### config.mk
export PLATFORM = ihp-sg13g2
export DESIGN_NAME = stopwatch_core
export DESIGN_NICKNAME = d
export VERILOG_FILES = /design/src/rtl/stopwatch_core.sv
export SDC_FILE = /design/constraint.sdc
export NUM_CORES = 1
export LEC_CHECK = 0
export ABC_AREA = 0
export ABC_CLOCK_PERIOD_IN_PS = 1600
export BUFFER_PORTS_ARGS = -buffer_cell sg13g2_buf_2
export CAP_MARGIN = 25
export CORE_ASPECT_RATIO = 1.2
export CORE_MARGIN = 20
export CORE_UTILIZATION = 35
export CTS_CLUSTER_DIAMETER = 40
export DETAILED_ROUTE_END_ITERATION = 10
export PLACE_DENSITY = 0.67
export SETUP_SLACK_MARGIN = 0.2
export SKIP_LAST_GASP = 1
export SYNTH_ARGS = -nofsm -noshare
export SYNTH_HDL_FRONTEND = slang
export SYNTH_SLANG_ARGS = --single-unit
### constraint.sdc
create_clock -name clk -period 1.6 [get_ports clk]
set_clock_uncertainty 0.05 [all_clocks]
set_input_delay 0.08 -clock clk [delete_from_list [all_inputs] [get_ports clk]]
set_output_delay 0.08 -clock clk [all_outputs]
set_load 0.03 [all_outputs]
### src/rtl/stopwatch_core.sv
// MM:SS BCD stopwatch/timer core with up/down count, expiry, roll-over pulse and adjust.
// Optional lap capture registers are built only when STOPWATCH_LAP_EN is defined.
module stopwatch_core #(
  parameter int MAX_MIN = 59,
  parameter int MAX_SEC = 59
) (
  input  logic       clk,
  input  logic       reset,
  input  logic       tick,
  input  logic       tick_adj,
  input  logic       pause_p,
  input  logic       clear_p,
  input  logic       adjust,
  input  logic       select,
  input  logic       dir,
  input  logic       lap_p,
  output logic [3:0] min1,
  output logic [3:0] min0,
  output logic [3:0] sec1,
  output logic [3:0] sec0,
  output logic       running,
  output logic       done,
  output logic       wrap,
  output logic [3:0] lap_min1,
  output logic [3:0] lap_min0,
  output logic [3:0] lap_sec1,
  output logic [3:0] lap_sec0,
  output logic       lap_valid
);

  localparam logic [7:0] MMAX = {4'(MAX_MIN / 10), 4'(MAX_MIN % 10)};
  localparam logic [7:0] SMAX = {4'(MAX_SEC / 10), 4'(MAX_SEC % 10)};

  logic [7:0] r_min;
  logic [7:0] r_sec;
  logic       r_running;
  logic       r_done;
  logic       r_wrap;

  logic [7:0] w_min_n;
  logic [7:0] w_sec_n;
  logic       w_run_n;
  logic       w_done_n;
  logic       w_wrap_n;
  logic       w_cnt;
  logic       w_clr;
  logic       w_adj;
  logic       w_up;
  logic       w_dn;

  function automatic logic [7:0] bcd_inc(input logic [7:0] v,
                                         input logic [7:0] vmax);
    if (v == vmax)
      return 8'h00;
    if (v[3:0] == 4'd9)
      return {v[7:4] + 4'd1, 4'd0};
    return {v[7:4], v[3:0] + 4'd1};
  endfunction

  function automatic logic [7:0] bcd_dec(input logic [7:0] v,
                                         input logic [7:0] vmax);
    if (v == 8'h00)
      return vmax;
    if (v[3:0] == 4'd0)
      return {v[7:4] - 4'd1, 4'd9};
    return {v[7:4], v[3:0] - 4'd1};
  endfunction

  // One-hot qualified actions; clear beats adjust beats counting.
  assign w_cnt = tick & r_running & ~adjust & ~clear_p;
  assign w_clr = clear_p;
  assign w_adj = ~clear_p & adjust & tick_adj;
  assign w_up  = w_cnt & ~dir;
  assign w_dn  = w_cnt & dir;

  always_comb begin
    w_min_n  = r_min;
    w_sec_n  = r_sec;
    w_done_n = r_done;
    w_wrap_n = 1'b0;
    w_run_n  = pause_p ? ~r_running : r_running;
    unique case (1'b1)
      w_clr: begin
        w_min_n  = 8'h00;
        w_sec_n  = 8'h00;
        w_done_n = 1'b0;
      end
      w_adj: begin
        if (select)
          w_sec_n = bcd_inc(r_sec, SMAX);
        else
          w_min_n = bcd_inc(r_min, MMAX);
        w_done_n = 1'b0;
      end
      w_up: begin
        w_sec_n = bcd_inc(r_sec, SMAX);
        if (r_sec == SMAX) begin
          w_min_n  = bcd_inc(r_min, MMAX);
          w_wrap_n = (r_min == MMAX);
        end
      end
      w_dn: begin
        // Reaching or sitting at 00:00 expires and stops.
        if (r_min == 8'h00 && r_sec <= 8'h01) begin
          w_min_n  = 8'h00;
          w_sec_n  = 8'h00;
          w_done_n = 1'b1;
          w_run_n  = 1'b0;
        end else begin
          w_sec_n = bcd_dec(r_sec, SMAX);
          if (r_sec == 8'h00)
            w_min_n = bcd_dec(r_min, MMAX);
        end
      end
      default: ;
    endcase
  end

  always_ff @(posedge clk or negedge reset) begin
    if (!reset) begin
      r_min     <= 8'h00;
      r_sec     <= 8'h00;
      r_running <= 1'b0;
      r_done    <= 1'b0;
      r_wrap    <= 1'b0;
    end else begin
      r_min     <= w_min_n;
      r_sec     <= w_sec_n;
      r_running <= w_run_n;
      r_done    <= w_done_n;
      r_wrap    <= w_wrap_n;
    end
  end

  assign min1    = r_min[7:4];
  assign min0    = r_min[3:0];
  assign sec1    = r_sec[7:4];
  assign sec0    = r_sec[3:0];
  assign running = r_running;
  assign done    = r_done;
  assign wrap    = r_wrap;

`ifdef STOPWATCH_LAP_EN
  logic [15:0] r_lap;
  logic        r_lap_valid;

  always_ff @(posedge clk or negedge reset) begin
    if (!reset) begin
      r_lap       <= 16'h0000;
      r_lap_valid <= 1'b0;
    end else if (clear_p) begin
      r_lap       <= 16'h0000;
      r_lap_valid <= 1'b0;
    end else if (lap_p) begin
      r_lap       <= {r_min, r_sec};
      r_lap_valid <= 1'b1;
    end
  end

  assign lap_min1  = r_lap[15:12];
  assign lap_min0  = r_lap[11:8];
  assign lap_sec1  = r_lap[7:4];
  assign lap_sec0  = r_lap[3:0];
  assign lap_valid = r_lap_valid;
`else
  logic w_unused_lap;
  assign w_unused_lap = lap_p;
  assign lap_min1     = 4'd0;
  assign lap_min0     = 4'd0;
  assign lap_sec1     = 4'd0;
  assign lap_sec0     = 4'd0;
  assign lap_valid    = 1'b0;
`endif

endmodule
### ihp-sg13g2_excerpts/config.mk
# Some lines of ihp-sg13g2/config.mk
# A value set with ?= is a default, which the design's own settings replace.
export DONT_USE_CELLS += \
sg13g2_lgcp_1 \
sg13g2_sighold \
sg13g2_slgcp_1 \
sg13g2_dfrbp_2
export CORE_MARGIN ?= 17.5
export PLACE_DENSITY ?= 0.65
export MIN_ROUTING_LAYER    ?= Metal2
export MAX_ROUTING_LAYER    ?= Metal5
### ihp-sg13g2_excerpts/tech.lef
# Some lines of ihp-sg13g2/lef/sg13g2_tech.lef
LAYER Metal1
  TYPE ROUTING ;
  DIRECTION HORIZONTAL ;
  PITCH 0.42 ;
  WIDTH 0.16 ;
END Metal1
LAYER Metal2
  TYPE ROUTING ;
  DIRECTION VERTICAL ;
  PITCH 0.48 ;
  WIDTH 0.20 ;
END Metal2
LAYER Metal3
  TYPE ROUTING ;
  DIRECTION HORIZONTAL ;
  PITCH 0.42 ;
  WIDTH 0.20 ;
END Metal3
LAYER Metal4
  TYPE ROUTING ;
  DIRECTION VERTICAL ;
  PITCH 0.48 ;
  WIDTH 0.20 ;
END Metal4
LAYER Metal5
  TYPE ROUTING ;
  DIRECTION HORIZONTAL ;
  PITCH 0.42 ;
  WIDTH 0.20 ;
END Metal5
# Some lines of ihp-sg13g2/lef/sg13g2_stdcell.lef
SITE CoreSite
  CLASS CORE ;
  SIZE 0.48 BY 3.78 ;
END CoreSite
### ihp-sg13g2_excerpts/setRC.tcl
# Some lines of ihp-sg13g2/setRC.tcl
# kohm/um and pF/um, for estimates until the routed wires are extracted.
set_layer_rc -layer Metal2 -resistance 2.53519E-03 -capacitance 1.69121E-04
set_layer_rc -layer Metal3 -resistance 1.54329E-03 -capacitance 1.82832E-04
set_layer_rc -layer Metal4 -resistance 6.31424E-04 -capacitance 1.66454E-04
set_layer_rc -layer Metal5 -resistance 6.84051E-04 -capacitance 8.57431E-05
set_wire_rc -signal -resistance 2.07259E-03 -capacitance 1.73072E-04
set_wire_rc -clock -resistance 2.48603E-03 -capacitance 1.44812E-04
### ihp-sg13g2_excerpts/cells.lib
/* Excerpt of the cell library that the flow read, with its values unchanged. Cells: for some kinds
   of gate, the type with the most total area after synthesis of run 1. It also covers part of the
   worst setup path after synthesis of run 1. Some of that path's arcs have their delay table, in
   full. The other tables are samples, cut to their first index points. Everything else is left out.
   */
/* ihp-sg13g2/lib/sg13g2_stdcell_typ_1p20V_25C.lib */
library (sg13g2_stdcell_typ_1p20V_25C) {
  delay_model : table_lookup;
  capacitive_load_unit (1,pf);
  leakage_power_unit : "1pW";
  time_unit : "1ns";
  voltage_unit : "1V";
  nom_temperature : 25;
  nom_voltage : 1.2;
  operating_conditions (sg13g2_stdcell_typ_1p20V_25C) {
    process : 1;
    temperature : 25;
    voltage : 1.2;
  }
  lu_table_template (TIMING_DELAY_7x7ds1) {
    variable_1 : input_net_transition;
    variable_2 : total_output_net_capacitance;
  }
  power_lut_template (passive_POWER_7x1ds1) {
    variable_1 : input_transition_time;
  }
  cell (sg13g2_a21oi_1) {
    area : 9.072;
    cell_leakage_power : 114.477;
    pin (Y) {
      direction : "output";
      function : "!((A1*A2)+B1)";
    }
    pin (A1) {
      direction : "input";
      capacitance : 0.00301392;
      rise_capacitance : 0.00298592;
      fall_capacitance : 0.00304192;
    }
    pin (A2) {
      direction : "input";
      capacitance : 0.00304949;
      rise_capacitance : 0.00309582;
      fall_capacitance : 0.00300316;
    }
    pin (B1) {
      direction : "input";
      capacitance : 0.00287829;
      rise_capacitance : 0.0029488;
      fall_capacitance : 0.00280779;
    }
  }
  cell (sg13g2_and2_2) {
    area : 10.8864;
    pin (X) {
      direction : "output";
      function : "(A*B)";
      timing () {
        related_pin : "A";
        timing_sense : positive_unate;
        timing_type : combinational;
        cell_rise (TIMING_DELAY_7x7ds1) {
          index_1 ("0.0186, 0.0966, 0.174, 0.3294, 0.6408, 1.263, 2.5074");
          index_2 ("0.001, 0.0468, 0.078, 0.1296, 0.216, 0.36, 0.6");
          values ( \
            "0.0820807, 0.159907, 0.203916, 0.275894, 0.395791, 0.595289, 0.927413", \
            "0.118442, 0.19711, 0.241118, 0.313148, 0.432952, 0.632504, 0.964502", \
            "0.144467, 0.225039, 0.269157, 0.341088, 0.460988, 0.660486, 0.993144", \
            "0.182449, 0.26686, 0.310517, 0.38244, 0.502466, 0.701372, 1.03367", \
            "0.23521, 0.328383, 0.37218, 0.443671, 0.562209, 0.760825, 1.09278", \
            "0.306442, 0.415833, 0.461847, 0.532135, 0.650169, 0.848118, 1.17892", \
            "0.401213, 0.535841, 0.585831, 0.658504, 0.77806, 0.974555, 1.30447" \
          );
        }
      }
    }
    pin (A) {
      direction : "input";
      capacitance : 0.00253864;
      rise_capacitance : 0.00254264;
      fall_capacitance : 0.00253463;
    }
    pin (B) {
      direction : "input";
      capacitance : 0.00255322;
      rise_capacitance : 0.00261141;
      fall_capacitance : 0.00249503;
    }
  }
  cell (sg13g2_buf_16) {
    area : 45.36;
    pin (X) {
      direction : "output";
      function : "A";
      timing () {
        related_pin : "A";
        timing_sense : positive_unate;
        timing_type : combinational;
        cell_rise (TIMING_DELAY_7x7ds1) {
          index_1 ("0.0186, 0.0966, 0.174, 0.3294, 0.6408, 1.263, 2.5074");
          index_2 ("0.001, 0.3744, 0.624, 1.0368, 1.728, 2.88, 4.8");
          values ( \
            "0.0559696, 0.129942, 0.174003, 0.246122, 0.366899, 0.567565, 0.901839", \
            "0.09361, 0.168776, 0.212744, 0.284899, 0.405533, 0.606663, 0.940961", \
            "0.118026, 0.195208, 0.238981, 0.311206, 0.431669, 0.632459, 0.966917", \
            "0.153532, 0.234971, 0.278392, 0.350112, 0.470125, 0.670778, 1.00496", \
            "0.20233, 0.294003, 0.336776, 0.408536, 0.527923, 0.72739, 1.06152", \
            "0.267844, 0.375442, 0.419163, 0.490642, 0.60992, 0.808407, 1.14129", \
            "0.357741, 0.487835, 0.534002, 0.609052, 0.728364, 0.926306, 1.25873" \
          );
        }
      }
    }
    pin (A) {
      direction : "input";
      capacitance : 0.0170499;
      rise_capacitance : 0.0173358;
      fall_capacitance : 0.016764;
    }
  }
  cell (sg13g2_dfrbpq_1) {
    area : 48.9888;
    cell_leakage_power : 510.516;
    pin (Q) {
      direction : "output";
      function : "IQ";
      timing () {
        related_pin : "CLK";
        timing_sense : non_unate;
        timing_type : rising_edge;
        cell_rise (TIMING_DELAY_7x7ds1) {
          index_1 ("0.0186, 0.0966, 0.174, 0.3294, 0.6408, 1.263, 2.5074");
          index_2 ("0.001, 0.0234, 0.039, 0.0648, 0.108, 0.18, 0.3");
          values ( \
            "0.156312, 0.221556, 0.264872, 0.336742, 0.456284, 0.655461, 0.98727", \
            "0.193883, 0.259702, 0.303134, 0.374646, 0.494267, 0.693571, 1.02603", \
            "0.219552, 0.28525, 0.328671, 0.400172, 0.519756, 0.718981, 1.05283", \
            "0.258003, 0.323679, 0.367198, 0.438686, 0.558207, 0.75734, 1.0894", \
            "0.313349, 0.378983, 0.422406, 0.494019, 0.613563, 0.812697, 1.14462", \
            "0.389671, 0.455303, 0.498808, 0.570266, 0.689911, 0.889149, 1.22102", \
            "0.492522, 0.55849, 0.601935, 0.673454, 0.793027, 0.992345, 1.32417" \
          );
        }
      }
    }
    pin (CLK) {
      direction : "input";
      capacitance : 0.00276968;
      rise_capacitance : 0.00296935;
      fall_capacitance : 0.00253673;
      internal_power () {
        rise_power (passive_POWER_7x1ds1) {
          index_1 ("0.0186, 0.0966, 0.174");
          values ( \
            "0.0110468, 0.0106605, 0.0106869" \
          );
        }
      }
    }
    pin (D) {
      direction : "input";
      capacitance : 0.00141962;
      rise_capacitance : 0.00140953;
      fall_capacitance : 0.00142972;
    }
    pin (RESET_B) {
      direction : "input";
      capacitance : 0.00508666;
      rise_capacitance : 0.00509659;
      fall_capacitance : 0.00507838;
    }
    ff (IQ,IQN) {
      clear : "RESET_B'";
      clocked_on : "CLK";
      next_state : "D";
    }
  }
  cell (sg13g2_o21ai_1) {
    area : 9.072;
    cell_leakage_power : 126.64;
    pin (Y) {
      direction : "output";
      function : "!((A1+A2)*B1)";
    }
    pin (A1) {
      direction : "input";
      capacitance : 0.00337155;
      rise_capacitance : 0.00346418;
      fall_capacitance : 0.00327892;
    }
    pin (A2) {
      direction : "input";
      capacitance : 0.0033406;
      rise_capacitance : 0.00352754;
      fall_capacitance : 0.00315366;
    }
    pin (B1) {
      direction : "input";
      capacitance : 0.00320963;
      rise_capacitance : 0.00329962;
      fall_capacitance : 0.00311964;
    }
  }
}
* Use of the excerpt's cells after synthesis of run 1
** Instances and area
- dfrbpq_1 :: number 19, total area 930.8 um2
- o21ai_1 :: number 23, total area 208.7 um2
- a21oi_1 :: number 22, total area 199.6 um2
- buf_16 :: number 1, total area 45.4 um2
- and2_2 :: number 1, total area 10.9 um2
- other types (25) :: number 174, total area 1621.7 um2
- total :: number 240, total area 3017.0 um2

* Worst setup path after synthesis of run 1, arc by arc
OpenSTA, ideal clock, no wires.
** Start of the path
- Kind :: reg2reg
- Launch clock arrival :: 0.0000 ns
** Arcs
- dfrbpq_1 :: timing arc CLK->Q, edges rise->rise, slew at the input 0.0000 ns, fanout 2, load 0.0473 pF, cell delay 0.2790 ns, output arrival 0.2790 ns
- buf_16 :: timing arc A->X, edges rise->rise, slew at the input 0.1990 ns, fanout 10, load 0.0323 pF, cell delay 0.1303 ns, output arrival 0.4093 ns
- and2_2 :: timing arc A->X, edges rise->rise, slew at the input 0.0306 ns, fanout 4, load 0.0125 pF, cell delay 0.1072 ns, output arrival 0.5164 ns
- nand4_1 :: timing arc C->Y, edges rise->fall, slew at the input 0.0490 ns, fanout 2, load 0.0061 pF, cell delay 0.1300 ns, output arrival 0.6464 ns
- a22oi_1 :: timing arc A1->Y, edges fall->rise, slew at the input 0.1136 ns, fanout 6, load 0.0172 pF, cell delay 0.1864 ns, output arrival 0.8328 ns
- nand4_1 :: timing arc A->Y, edges rise->fall, slew at the input 0.1818 ns, fanout 7, load 0.0191 pF, cell delay 0.2667 ns, output arrival 1.0994 ns
- or3_1 :: timing arc A->X, edges fall->fall, slew at the input 0.2524 ns, fanout 1, load 0.0033 pF, cell delay 0.2008 ns, output arrival 1.3002 ns
- o21ai_1 :: timing arc A1->Y, edges fall->rise, slew at the input 0.0378 ns, fanout 1, load 0.0014 pF, cell delay 0.0768 ns, output arrival 1.3770 ns
** At the end point
- Arrival time :: 1.3770 ns
- Data required time :: 1.4214 ns
- Slack :: 0.0445 ns

==> results of run 1 <==
-- layer usage --
metal / share of wire [%] / wire length (um)
Metal3: 41 / 3000
Metal4: 7.0 / 516
Metal2: 52 / 3850
Metal5: 0 / 0
-- flip-flops by register name, summed over array words and instances, names as in the netlist --
name	flops
wrap	1
running	1
done	1
r_sec	8
r_min	8
-- power by group through the flow --
| stage | Combinational (mW) | Sequential (mW) | Clock [mW] |
|---|---|---|---|
| floorplan | 0.385 | 0.874 | 0 |
| CTS | 0.679 | 0.791 | 0.255 |
| global placement | 0.634 | 0.797 | 0 |
| finish | 0.770 | 0.786 | 0.248 |
| global route | 0.844 | 0.792 | 0.272 |
| detailed placement | 0.638 | 0.798 | 0 |
-- cell type report --
type / instances / area, um^2
repair buffers: 80 / 660
flip-flops and latches: 19 / 949
clock inverters: 1 / 5.44
clock buffers: 7 / 87.1
multi-input cells: 177 / 1790
inverters: 13 / 70.8
fillers: 545 / 4610
tie cells: 17 / 123
-- per-stage QoR --
stage | setup WS, ns | util [%] | hold WS [ns] | cell area, um^2
after floorplan | 0.129 | - | 0.127 | 3170
after global placement | 0.115 | 40.3 | 0.214 | 3350
after detailed placement | 0.0757 | 40.3 | 0.222 | 3350
after CTS | 0.196 | 42.4 | 0.0120 | 3520
after global routing | 0.170 | 44.4 | 0.0161 | 3690
final | 0.222 | 44.4 | 0.0189 | 3690
-- what timing repair did --
item | CTS | global route
resized for setup | 3 | 21
cloned | 0 | 0
setup endpoints to repair | 10 | 15
pin swaps | 3 | 17
hold buffers | 0 | 0
setup buffers | 6 | 13
-- placed cells by master (no fill, tap or decap) --
cell type / count
a21o_1: 9
a21oi_1: 20
a21oi_2: 2
a221oi_1: 5
a22oi_1: 9
and2_1: 9
and2_2: 4
and4_1: 3
buf_1: 44
buf_2: 36
buf_4: 7
dfrbpq_1: 9
dfrbpq_2: 10
inv_1: 14
mux2_1: 1
nand2_1: 12
nand2_2: 3
nand2b_1: 3
nand3_1: 10
nand3b_1: 1
nand4_1: 7
nor2_1: 20
nor2_2: 2
nor2b_1: 4
nor3_1: 12
nor3_2: 2
nor4_1: 4
nor4_2: 5
o21ai_1: 23
or2_1: 3
or3_1: 3
tielo: 17
xnor2_1: 1
-- kinds of logic (layout without fill, tap and decap cells) --
group	count (synthesis)	count (layout)	synth area share, %
and+or+nand+nor	107	107	32.8
muxes	1	1	0.601
buffers and inverters	43	101	12.0
DFF	19	19	30.9
other	1	17	0.241
xor gates and xnor gates	1	1	0.481
AOI/OAI and AO/OA	68	68	23.0
-- tightest hold or removal path, stage by stage --
cell     delay, ns
buf_2         0.05
xnor2_1       0.07
a21oi_1       0.03
-- final timing paths --
path | startpoint | endpoint | slack [ns]
setup / recovery | r_min[0] | r_min[6] | 0.22
hold / removal | pause_p | running | 0.02
setup reg to reg | r_min[0] | r_min[6] | 0.22
hold reg to reg | done | done | 0.24
max in group asynchronous | reset | r_sec[4] | 1.15
min in group asynchronous | reset | r_min[3] | 0.03
==> results.md, run 1 <==
* Clk slew on worst S/H paths at 0.05 ns
* Synth area leaders: dfrbpq_1 31%, o21ai_1 6.9%, a21oi_1 6.6%, buf_1 6.0%, nor2_1 5.1%
* Max frequency at 726 MHz
* Vias after detailed routing at 1948
* Max-fanout violation count at 0
* Synth-to-layout area growth at 22.3%
* DP Cell Count at 287
* CTS sink cnt at 19
* # IOs at 46
* Metal4 usage at 0%
* DRC viols at 0
* Sw Pwr at 0.633 mW
* Seq pwr share at 43.6%
* Buf/Inv on CP at 2
* Detail Placement HPWL at 5600 um
* Unique cell type count in the Yosys netlist at 30
* Critical Path End Type: flop
* Clk pwr share at 13.7%
* Leakage at 298 nW
* CP Max Fanout at 6
* Initial core utilization at 36.3%
* CTS Root Cell: buf_4
* Sw Ratio at 35.1%
* Logic gate share of total power at 42.7%
* Vias per cell at 6.20
* Metal3 GRT Util at 8.17%
* First-pass GRT wire length at 11400 um
* Crit-path cells: nor4_2 > buf_1 > nand4_1 > nand2_1 > nand4_1 > buf_4 > nor4_1 > nor3_1
* Worst Path Required at 1.62 ns
* Metal2 Usage GRT at 15.5%
* TAP cells at 0
* Share of cells above drive strength 1 at 22.6%
* Top FF cell, synth: dfrbpq_1
* Longest Clk Path Bufs at 2
* Syn Std Cell Area at 3020 um^2
* Die Area at 17700 um^2
* Hold WC Path Type: in2reg
* Antenna Violating Nets Remaining at 0
* Setup TNS Final at 0 ns
* Most common cell in the netlist: buf_1
* Antenna cells at 0
* Post-DR wirelength/cell at 23.5 um
* Tot Pwr at 1.80 mW
* CP arrival at 1.39 ns
* TritonRoute pass-1 iters at 4
* Fin. Hold Viols at 0
* Post-synthesis sequential area ratio at 30.9%
* Ys Warns at 1
* Top cell type's share of synthesized area at 30.9%
* Cells after synthesis at 240
* RSZ-0062 raised after global routing: true
* Post-route insts no fill at 314
* Setup CP Type: reg2reg
* Synthesized area per cell at 12.6 um^2
* Min Tclk post-route at 1.38 ns
* Critical Path Source Type: flop
* Tightest Pin Transition at 0.246 ns
* Slew Limit Headroom at 90.2%
* Core Footprint at 8300 um^2
* CTS H-tree lvls at 2
* Die width at 125 um
* Outcome: finished, final reports clean
* Row cnt at 26
* GRT busiest layer: Metal2
* Internal power at 1.17 mW
* R2R depth at 8
* CP max stage delay at 0.21 ns
* DRT iter0 DRCs at 130
* Final net count at 323
* Largest net degree at the start of global routing at 9
* Initial antenna violation count at 0
* WHS Path Cells at 3
* CTS tree: built
* GRT overflow at 0
* MaxCap Viol Count at 0
* Peak VDD IR at 3.99 mV
* Input/output buffers at 27
* Top cell type by total area after synthesis: dfrbpq_1
* Top cell by count, worst path: nand4_1
* GRT Overall Usage at 5.67%
* #FFs+latches synth at 19
* Vias in the first global route at 1855
* Crit-path leading delay family: simple AND/OR/NAND/NOR gates
* CP Depth at 8
* Worst skew pair latency at 0.19 ns
* Final worst-path cycle share at 86.1%
* CTS buffer count at 5
* Routed wire length at 7370 um
* Power Dens Cells at 489 nW/um^2
* Synth top cells by count: 25 x buf_1, 23 x o21ai_1, 22 x a21oi_1, 21 x nor2_1, 19 x dfrbpq_1
* Placer Congestion at 0.514
* # setup viols final at 0
* Die Span Y at 142 um
* Final Max Slew Viols at 0
* Slowest-stage cell, CP: nor4_2
No activity file was read; power rests on OpenSTA's default activity.
==> inputs of run 2 (changes only) <==
Settings changed: ABC_CLOCK_PERIOD_IN_PS 1600 to 1300.
Clock period 1.6 ns to 1.3 ns, I/O delays scaled along.
==> results.md, run 2 (synthesized netlist as in run 1, its figures left out) <==
* CTS sink cnt at 19
* Die Span Y at 142 um
* Initial core utilization at 36.3%
* Final worst-path cycle share at 104%
* Worst Setup SP: r_min[3]
* Leakage at 275 nW
* DRT iter0 DRCs at 113
* CP Max Fanout at 5
* Vias in the first global route at 1997
* CTS H-tree lvls at 2
* First-pass GRT wire length at 12600 um
* Hold WC Path Type: in2reg
* End point of the critical path: r_min[5]
* Final Max Slew Viols at 0
* Buf/Inv on CP at 3
* Tot Pwr at 2.35 mW
* MaxCap Viol Count at 0
* Min Tclk post-route at 1.35 ns
* Share of cells above drive strength 1 at 25.1%
* Slowest-stage cell, CP: dfrbpq_2
* Clk slew on worst S/H paths at 0.05 ns
* CP Depth at 9
* Vias per cell at 5.72
* Multi-input gate area at 1840 um^2
* Tightest Pin Transition at 0.258 ns
* Flop2flop setup slack at -0.05 ns
* TritonRoute pass-1 iters at 4
* Initial antenna violation count at 0
* Setup CP Type: reg2reg
* Largest net degree at the start of global routing at 9
* Post-route insts no fill at 362
* WHS at 0.00704 ns
* Crit-path cells: nor4_2 > buf_2 > nand4_1 > buf_1 > a21oi_2 > nand2_2 > buf_8 > o21ai_1 > and2_1
* Die width at 125 um
* Sw Pwr at 0.822 mW
* Antenna Violating Nets Remaining at 0
* Number of filler cells placed in the layout at 533
* Routed wire length at 7970 um
* Most common cell after layout, fill and taps aside: buf_1
* Peak VDD IR at 4.06 mV
* Setup TNS Final at -0.252 ns
* Detail Placement HPWL at 6160 um
* Vias after detailed routing at 2070
* Max frequency at 741 MHz
* CTS tree: built
* Sw Ratio at 34.9%
* CP max stage delay at 0.19 ns
* Placer Congestion at 0.516
* RSZ-0062 raised after global routing: true
* DRC viols at 0
* TAP cells at 0
* Max-fanout violation count at 0
* CP arrival at 1.37 ns
* Core Footprint at 8300 um^2
* Fin. Hold Viols at 0
* Worst skew pair latency at 0.19 ns
* Power Dens Cells at 567 nW/um^2
* Internal power at 1.53 mW
* GRT Overall Usage at 6.35%
* Post-DR wirelength/cell at 22.0 um
* # setup viols final at 14
* Row cnt at 26
* Crit-path leading delay family: simple AND/OR/NAND/NOR gates
* R2r endpoint: r_min[5]
* Worst Path Required at 1.32 ns
* GRT overflow at 0
* Critical Path Source Type: flop
* CTS buffer count at 5
* Post-route cell area at 4150 um^2
* CTS Root Cell: buf_4
* DP Cell Count at 337
* Seq pwr share at 41.1%
* Antenna cells at 0
* R2R depth at 9
* Clk pwr share at 12.7%
* PnR worst setup slack at -0.0487 ns
* Outcome: complete, but fails checks
* Placed Area at 3760 um^2
* Final net count at 372
* Longest Clk Path Bufs at 2
* Input/output buffers at 27
* Die Area at 17700 um^2
* Synth-to-layout area growth at 37.6%
* Slew Limit Headroom at 89.7%
* Top Registers: r_min: 8 flops, r_sec: 8 flops
* Seq. cell area at 949 um^2
* Critical Path End Type: flop
* Failing checks: setup timing
* Logic gate share of total power at 46.2%
* R2R Path Start: r_min[3]
* Most frequent cells in the layout: 79 x buf_1, 46 x buf_2, 23 x o21ai_1
* # IOs at 46
-- run 2: through the flow --
stage	utilization [%]	worst slack [ns]
2_1_floorplan	-	-0.171
3_3_place_gp	45.3	-0.0375
3_5_place_dp	45.3	-0.106
4_1_cts	49.0	-0.0241
5_1_grt	50.0	-0.127
6_report	50.0	-0.0487
-- run 2: worst min-delay path by stage --
stage / startpoint / to / slack, ns / depth (start not counted)
2_1_floorplan: reset / done / 0.11 / 0
3_3_place_gp: clear_p / done / 0.19 / 2
3_5_place_dp: clear_p / done / 0.18 / 2
4_1_cts: pause_p / running / 0.0007 / 3
5_1_grt: pause_p / running / 0.01 / 3
6_report: pause_p / running / 0.007 / 3
-- run 2: timing repair --
action                                  CTS  global route
hold buffers                              1             0
endpoints found under the setup margin   19            19
setup buffers                            12             5
hold endpoints to repair                  1             0
resized for setup                        23            11
pin swaps                                18            11
-- run 2: power by group through the flow --
| stage | clock [mW] | combinational [mW] | sequential (mW) |
|---|---|---|---|
| detailed placement | 0 | 0.944 | 0.972 |
| global route | 0.333 | 1.18 | 0.973 |
| CTS | 0.311 | 1.03 | 0.966 |
| global placement | 0 | 0.934 | 0.973 |
| floorplan | 0 | 0.478 | 1.08 |
| finish | 0.300 | 1.09 | 0.967 |
-- run 2: per-layer routing --
layer / up-vias / GRT usage [%] / share of wire (%) / wire, um
Metal2: 931 / 18.1 / 59 / 4680
Metal4: 0 / 0.0272 / 2.7 / 217
Metal1: 1092 / - / - / -
Metal3: 47 / 8.63 / 38 / 3070
Metal5: - / 0 / 0 / 0
-- run 2: area by class of cell --
class                           instances  share of cell area [%]
Tie cell                               17                    2.97
Sequential cell                        19                    22.9
Clock inverter                          1                   0.131
Clock buffer                            6                    1.92
Multi-Input combinational cell        177                    44.3
Inverter                               13                    1.70
Timing Repair Buffer                  129                    26.1
-- run 2: worst reg2reg max path: stages, from the launching register on --
cell and delay [ns]:
dfrbpq_2 0.19, nor4_2 0.17, buf_2 0.12, nand4_1 0.13, buf_1 0.11, a21oi_2 0.08, nand2_2 0.07, buf_8 0.09
o21ai_1 0.11, and2_1 0.11
==> inputs of run 3 (changes only) <==
Settings changed: BUFFER_PORTS_ARGS -buffer_cell sg13g2_buf_2 to -buffer_cell sg13g2_buf_1, CTS_CLUSTER_SIZE set to 5.
==> results.md, run 3 (synthesized netlist as in run 1, its figures left out) <==
* Outcome: complete, but fails checks
* Failing checks: setup timing
* Antenna cells at 0
* Post-route cell area at 4250 um^2
* Synth-to-layout area growth at 40.8%
* Die Area at 17700 um^2
* Largest net degree at the start of global routing at 9
* Slowest-stage cell, CP: nor4_2
* Slew Limit Headroom at 90.1%
* Max-fanout violation count at 0
* CP arrival at 1.38 ns
* Die width at 125 um
* DRT iter0 DRCs at 125
* CTS tree: built
* Number of filler cells placed in the layout at 519
* GRT overflow at 0
* DP Worst Slack at -0.0775 ns
* CP Max Fanout at 3
* Tot Pwr at 2.47 mW
* Longest Clk Path Bufs at 2
* # IOs at 46
* Clk slew on worst S/H paths at 0.05 ns
* Metal3 WL post-DR at 3130 um
* First-pass GRT wire length at 12100 um
* Max frequency at 737 MHz
* Detail Placement HPWL at 6020 um
* Hold Startpoint: pause_p
* Top Registers: r_min: 8 flops, r_sec: 8 flops
* CTS H-tree lvls at 2
* Seq. cell area at 949 um^2
* Final worst-path cycle share at 104%
* Worst hold endpoint: running
* WHS at 0.0170 ns
* Critical Path End Type: flop
* # setup viols final at 12
* R2R depth at 9
* Initial core utilization at 36.3%
* Power Dens Cells at 581 nW/um^2
* Post-DR wirelength/cell at 21.2 um
* CTS sink cnt at 19
* Placed Area at 3710 um^2
* Row cnt at 26
* Leakage at 270 nW
* MaxCap Viol Count at 0
* Worst skew pair latency at 0.19 ns
* WHS Path Cells at 3
* Crit-path cells: nor4_2 > buf_2 > nand4_1 > buf_1 > a21oi_2 > buf_1 > and2_1 > a21oi_1 > nor3_1
* Final net count at 379
* Tightest Pin Transition at 0.249 ns
* Vias after detailed routing at 2129
* PnR worst setup slack at -0.0568 ns
* Vias in the first global route at 1956
* Hold WC Path Type: in2reg
* Multi-input gate area at 1890 um^2
* R2r endpoint: r_min[1]
* Initial antenna violation count at 0
* CTS buffer count at 5
* R2R Path Start: r_min[3]
* TritonRoute pass-1 iters at 4
* Most common cell after layout, fill and taps aside: buf_1
* Most frequent cells in the layout: 111 x buf_1, 23 x o21ai_1, 19 x buf_2
* Vias per cell at 5.75
* Die Span Y at 142 um
* Critical Path Source Type: flop
* Min Tclk post-route at 1.36 ns
* Wl on Metal2 at 4260 um
* Metal4 WL post-DR at 465 um
* Worst Path Required at 1.32 ns
* Top cell by count, worst path: buf_1
* CTS Root Cell: buf_4
* Core Footprint at 8300 um^2
* Routed wire length at 7860 um
* DRC viols at 0
* TAP cells at 0
* Setup CP Type: reg2reg
* Input/output buffers at 27
* Share of cells above drive strength 1 at 20.8%
* Fin. Hold Viols at 0
* Final Max Slew Viols at 0
* Antenna Violating Nets Remaining at 0
* Flop2flop setup slack at -0.06 ns
* Placer Congestion at 0.520
* CP max stage delay at 0.21 ns
* GRT Overall Usage at 6.02%
* Peak VDD IR at 4.80 mV
* RSZ-0062 raised after global routing: true
* Post-CTS Hold Fix Bufs at 0
[run 3: area by class of cell]
class                           count  share of cell area [%]
Timing Repair Buffer              136                    26.5
Tie cell                           17                    2.90
Clock buffer                        7                    2.05
Multi-Input combinational cell    177                    44.4
Sequential cell                    19                    22.3
Inverter                           13                    1.71
Clock inverter                      1                   0.128
[run 3: worst max-delay path: cells and delay by family (launching register included)]
kind	cells	cell delay [ns]
buffers and inverters	3	0.32
AND/OR/NAND/NOR	4	0.52
AO/OA/AOI/OAI	2	0.15
flip-flops	1	0.19
[run 3: power by group]
group | switching, mW | internal (mW) | total, mW
combinational | 0.680 | 0.511 | 1.19
clock | 0.154 | 0.161 | 0.315
sequential | 0.0399 | 0.923 | 0.963
total | 0.873 | 1.60 | 2.47
[run 3: worst max-delay path by stage]
stage                     endpoint     start  slack, ns  cells past startpoint
after CTS                 r_sec[7]  r_min[1]      -0.02                      7
after global placement    r_sec[7]  r_sec[3]      -0.05                      7
after detailed placement  r_sec[0]  r_sec[3]      -0.08                      8
after global routing      r_min[1]  r_min[3]      -0.14                      9
final                     r_min[1]  r_min[3]      -0.06                      9
after floorplan           r_min[7]  r_sec[4]      -0.17                      7
[run 3: metal layers]
layer | GRT usage (%) | up-vias | share of wire, %
Metal1 | - | 1096 | -
Metal2 | 16.5 | 958 | 54
Metal3 | 8.57 | 75 | 40
Metal4 | 0.190 | 0 | 5.9
Metal5 | 0 | - | 0
[run 3: timing repair]
action	4_1_cts	5_1_grt
setup endpoints to repair	19	19
resized for setup	23	25
pin swaps	20	17
setup buffers	18	10
[run 3: stage by stage]
step,TNS (ns),instances,util (%)
finish,-0.369,370,51.2
global route,-1.47,370,51.2
CTS,-0.0426,360,48.6
detailed placement,-0.736,334,44.7
global placement,-0.195,334,44.7
floorplan,-1.01,256,-
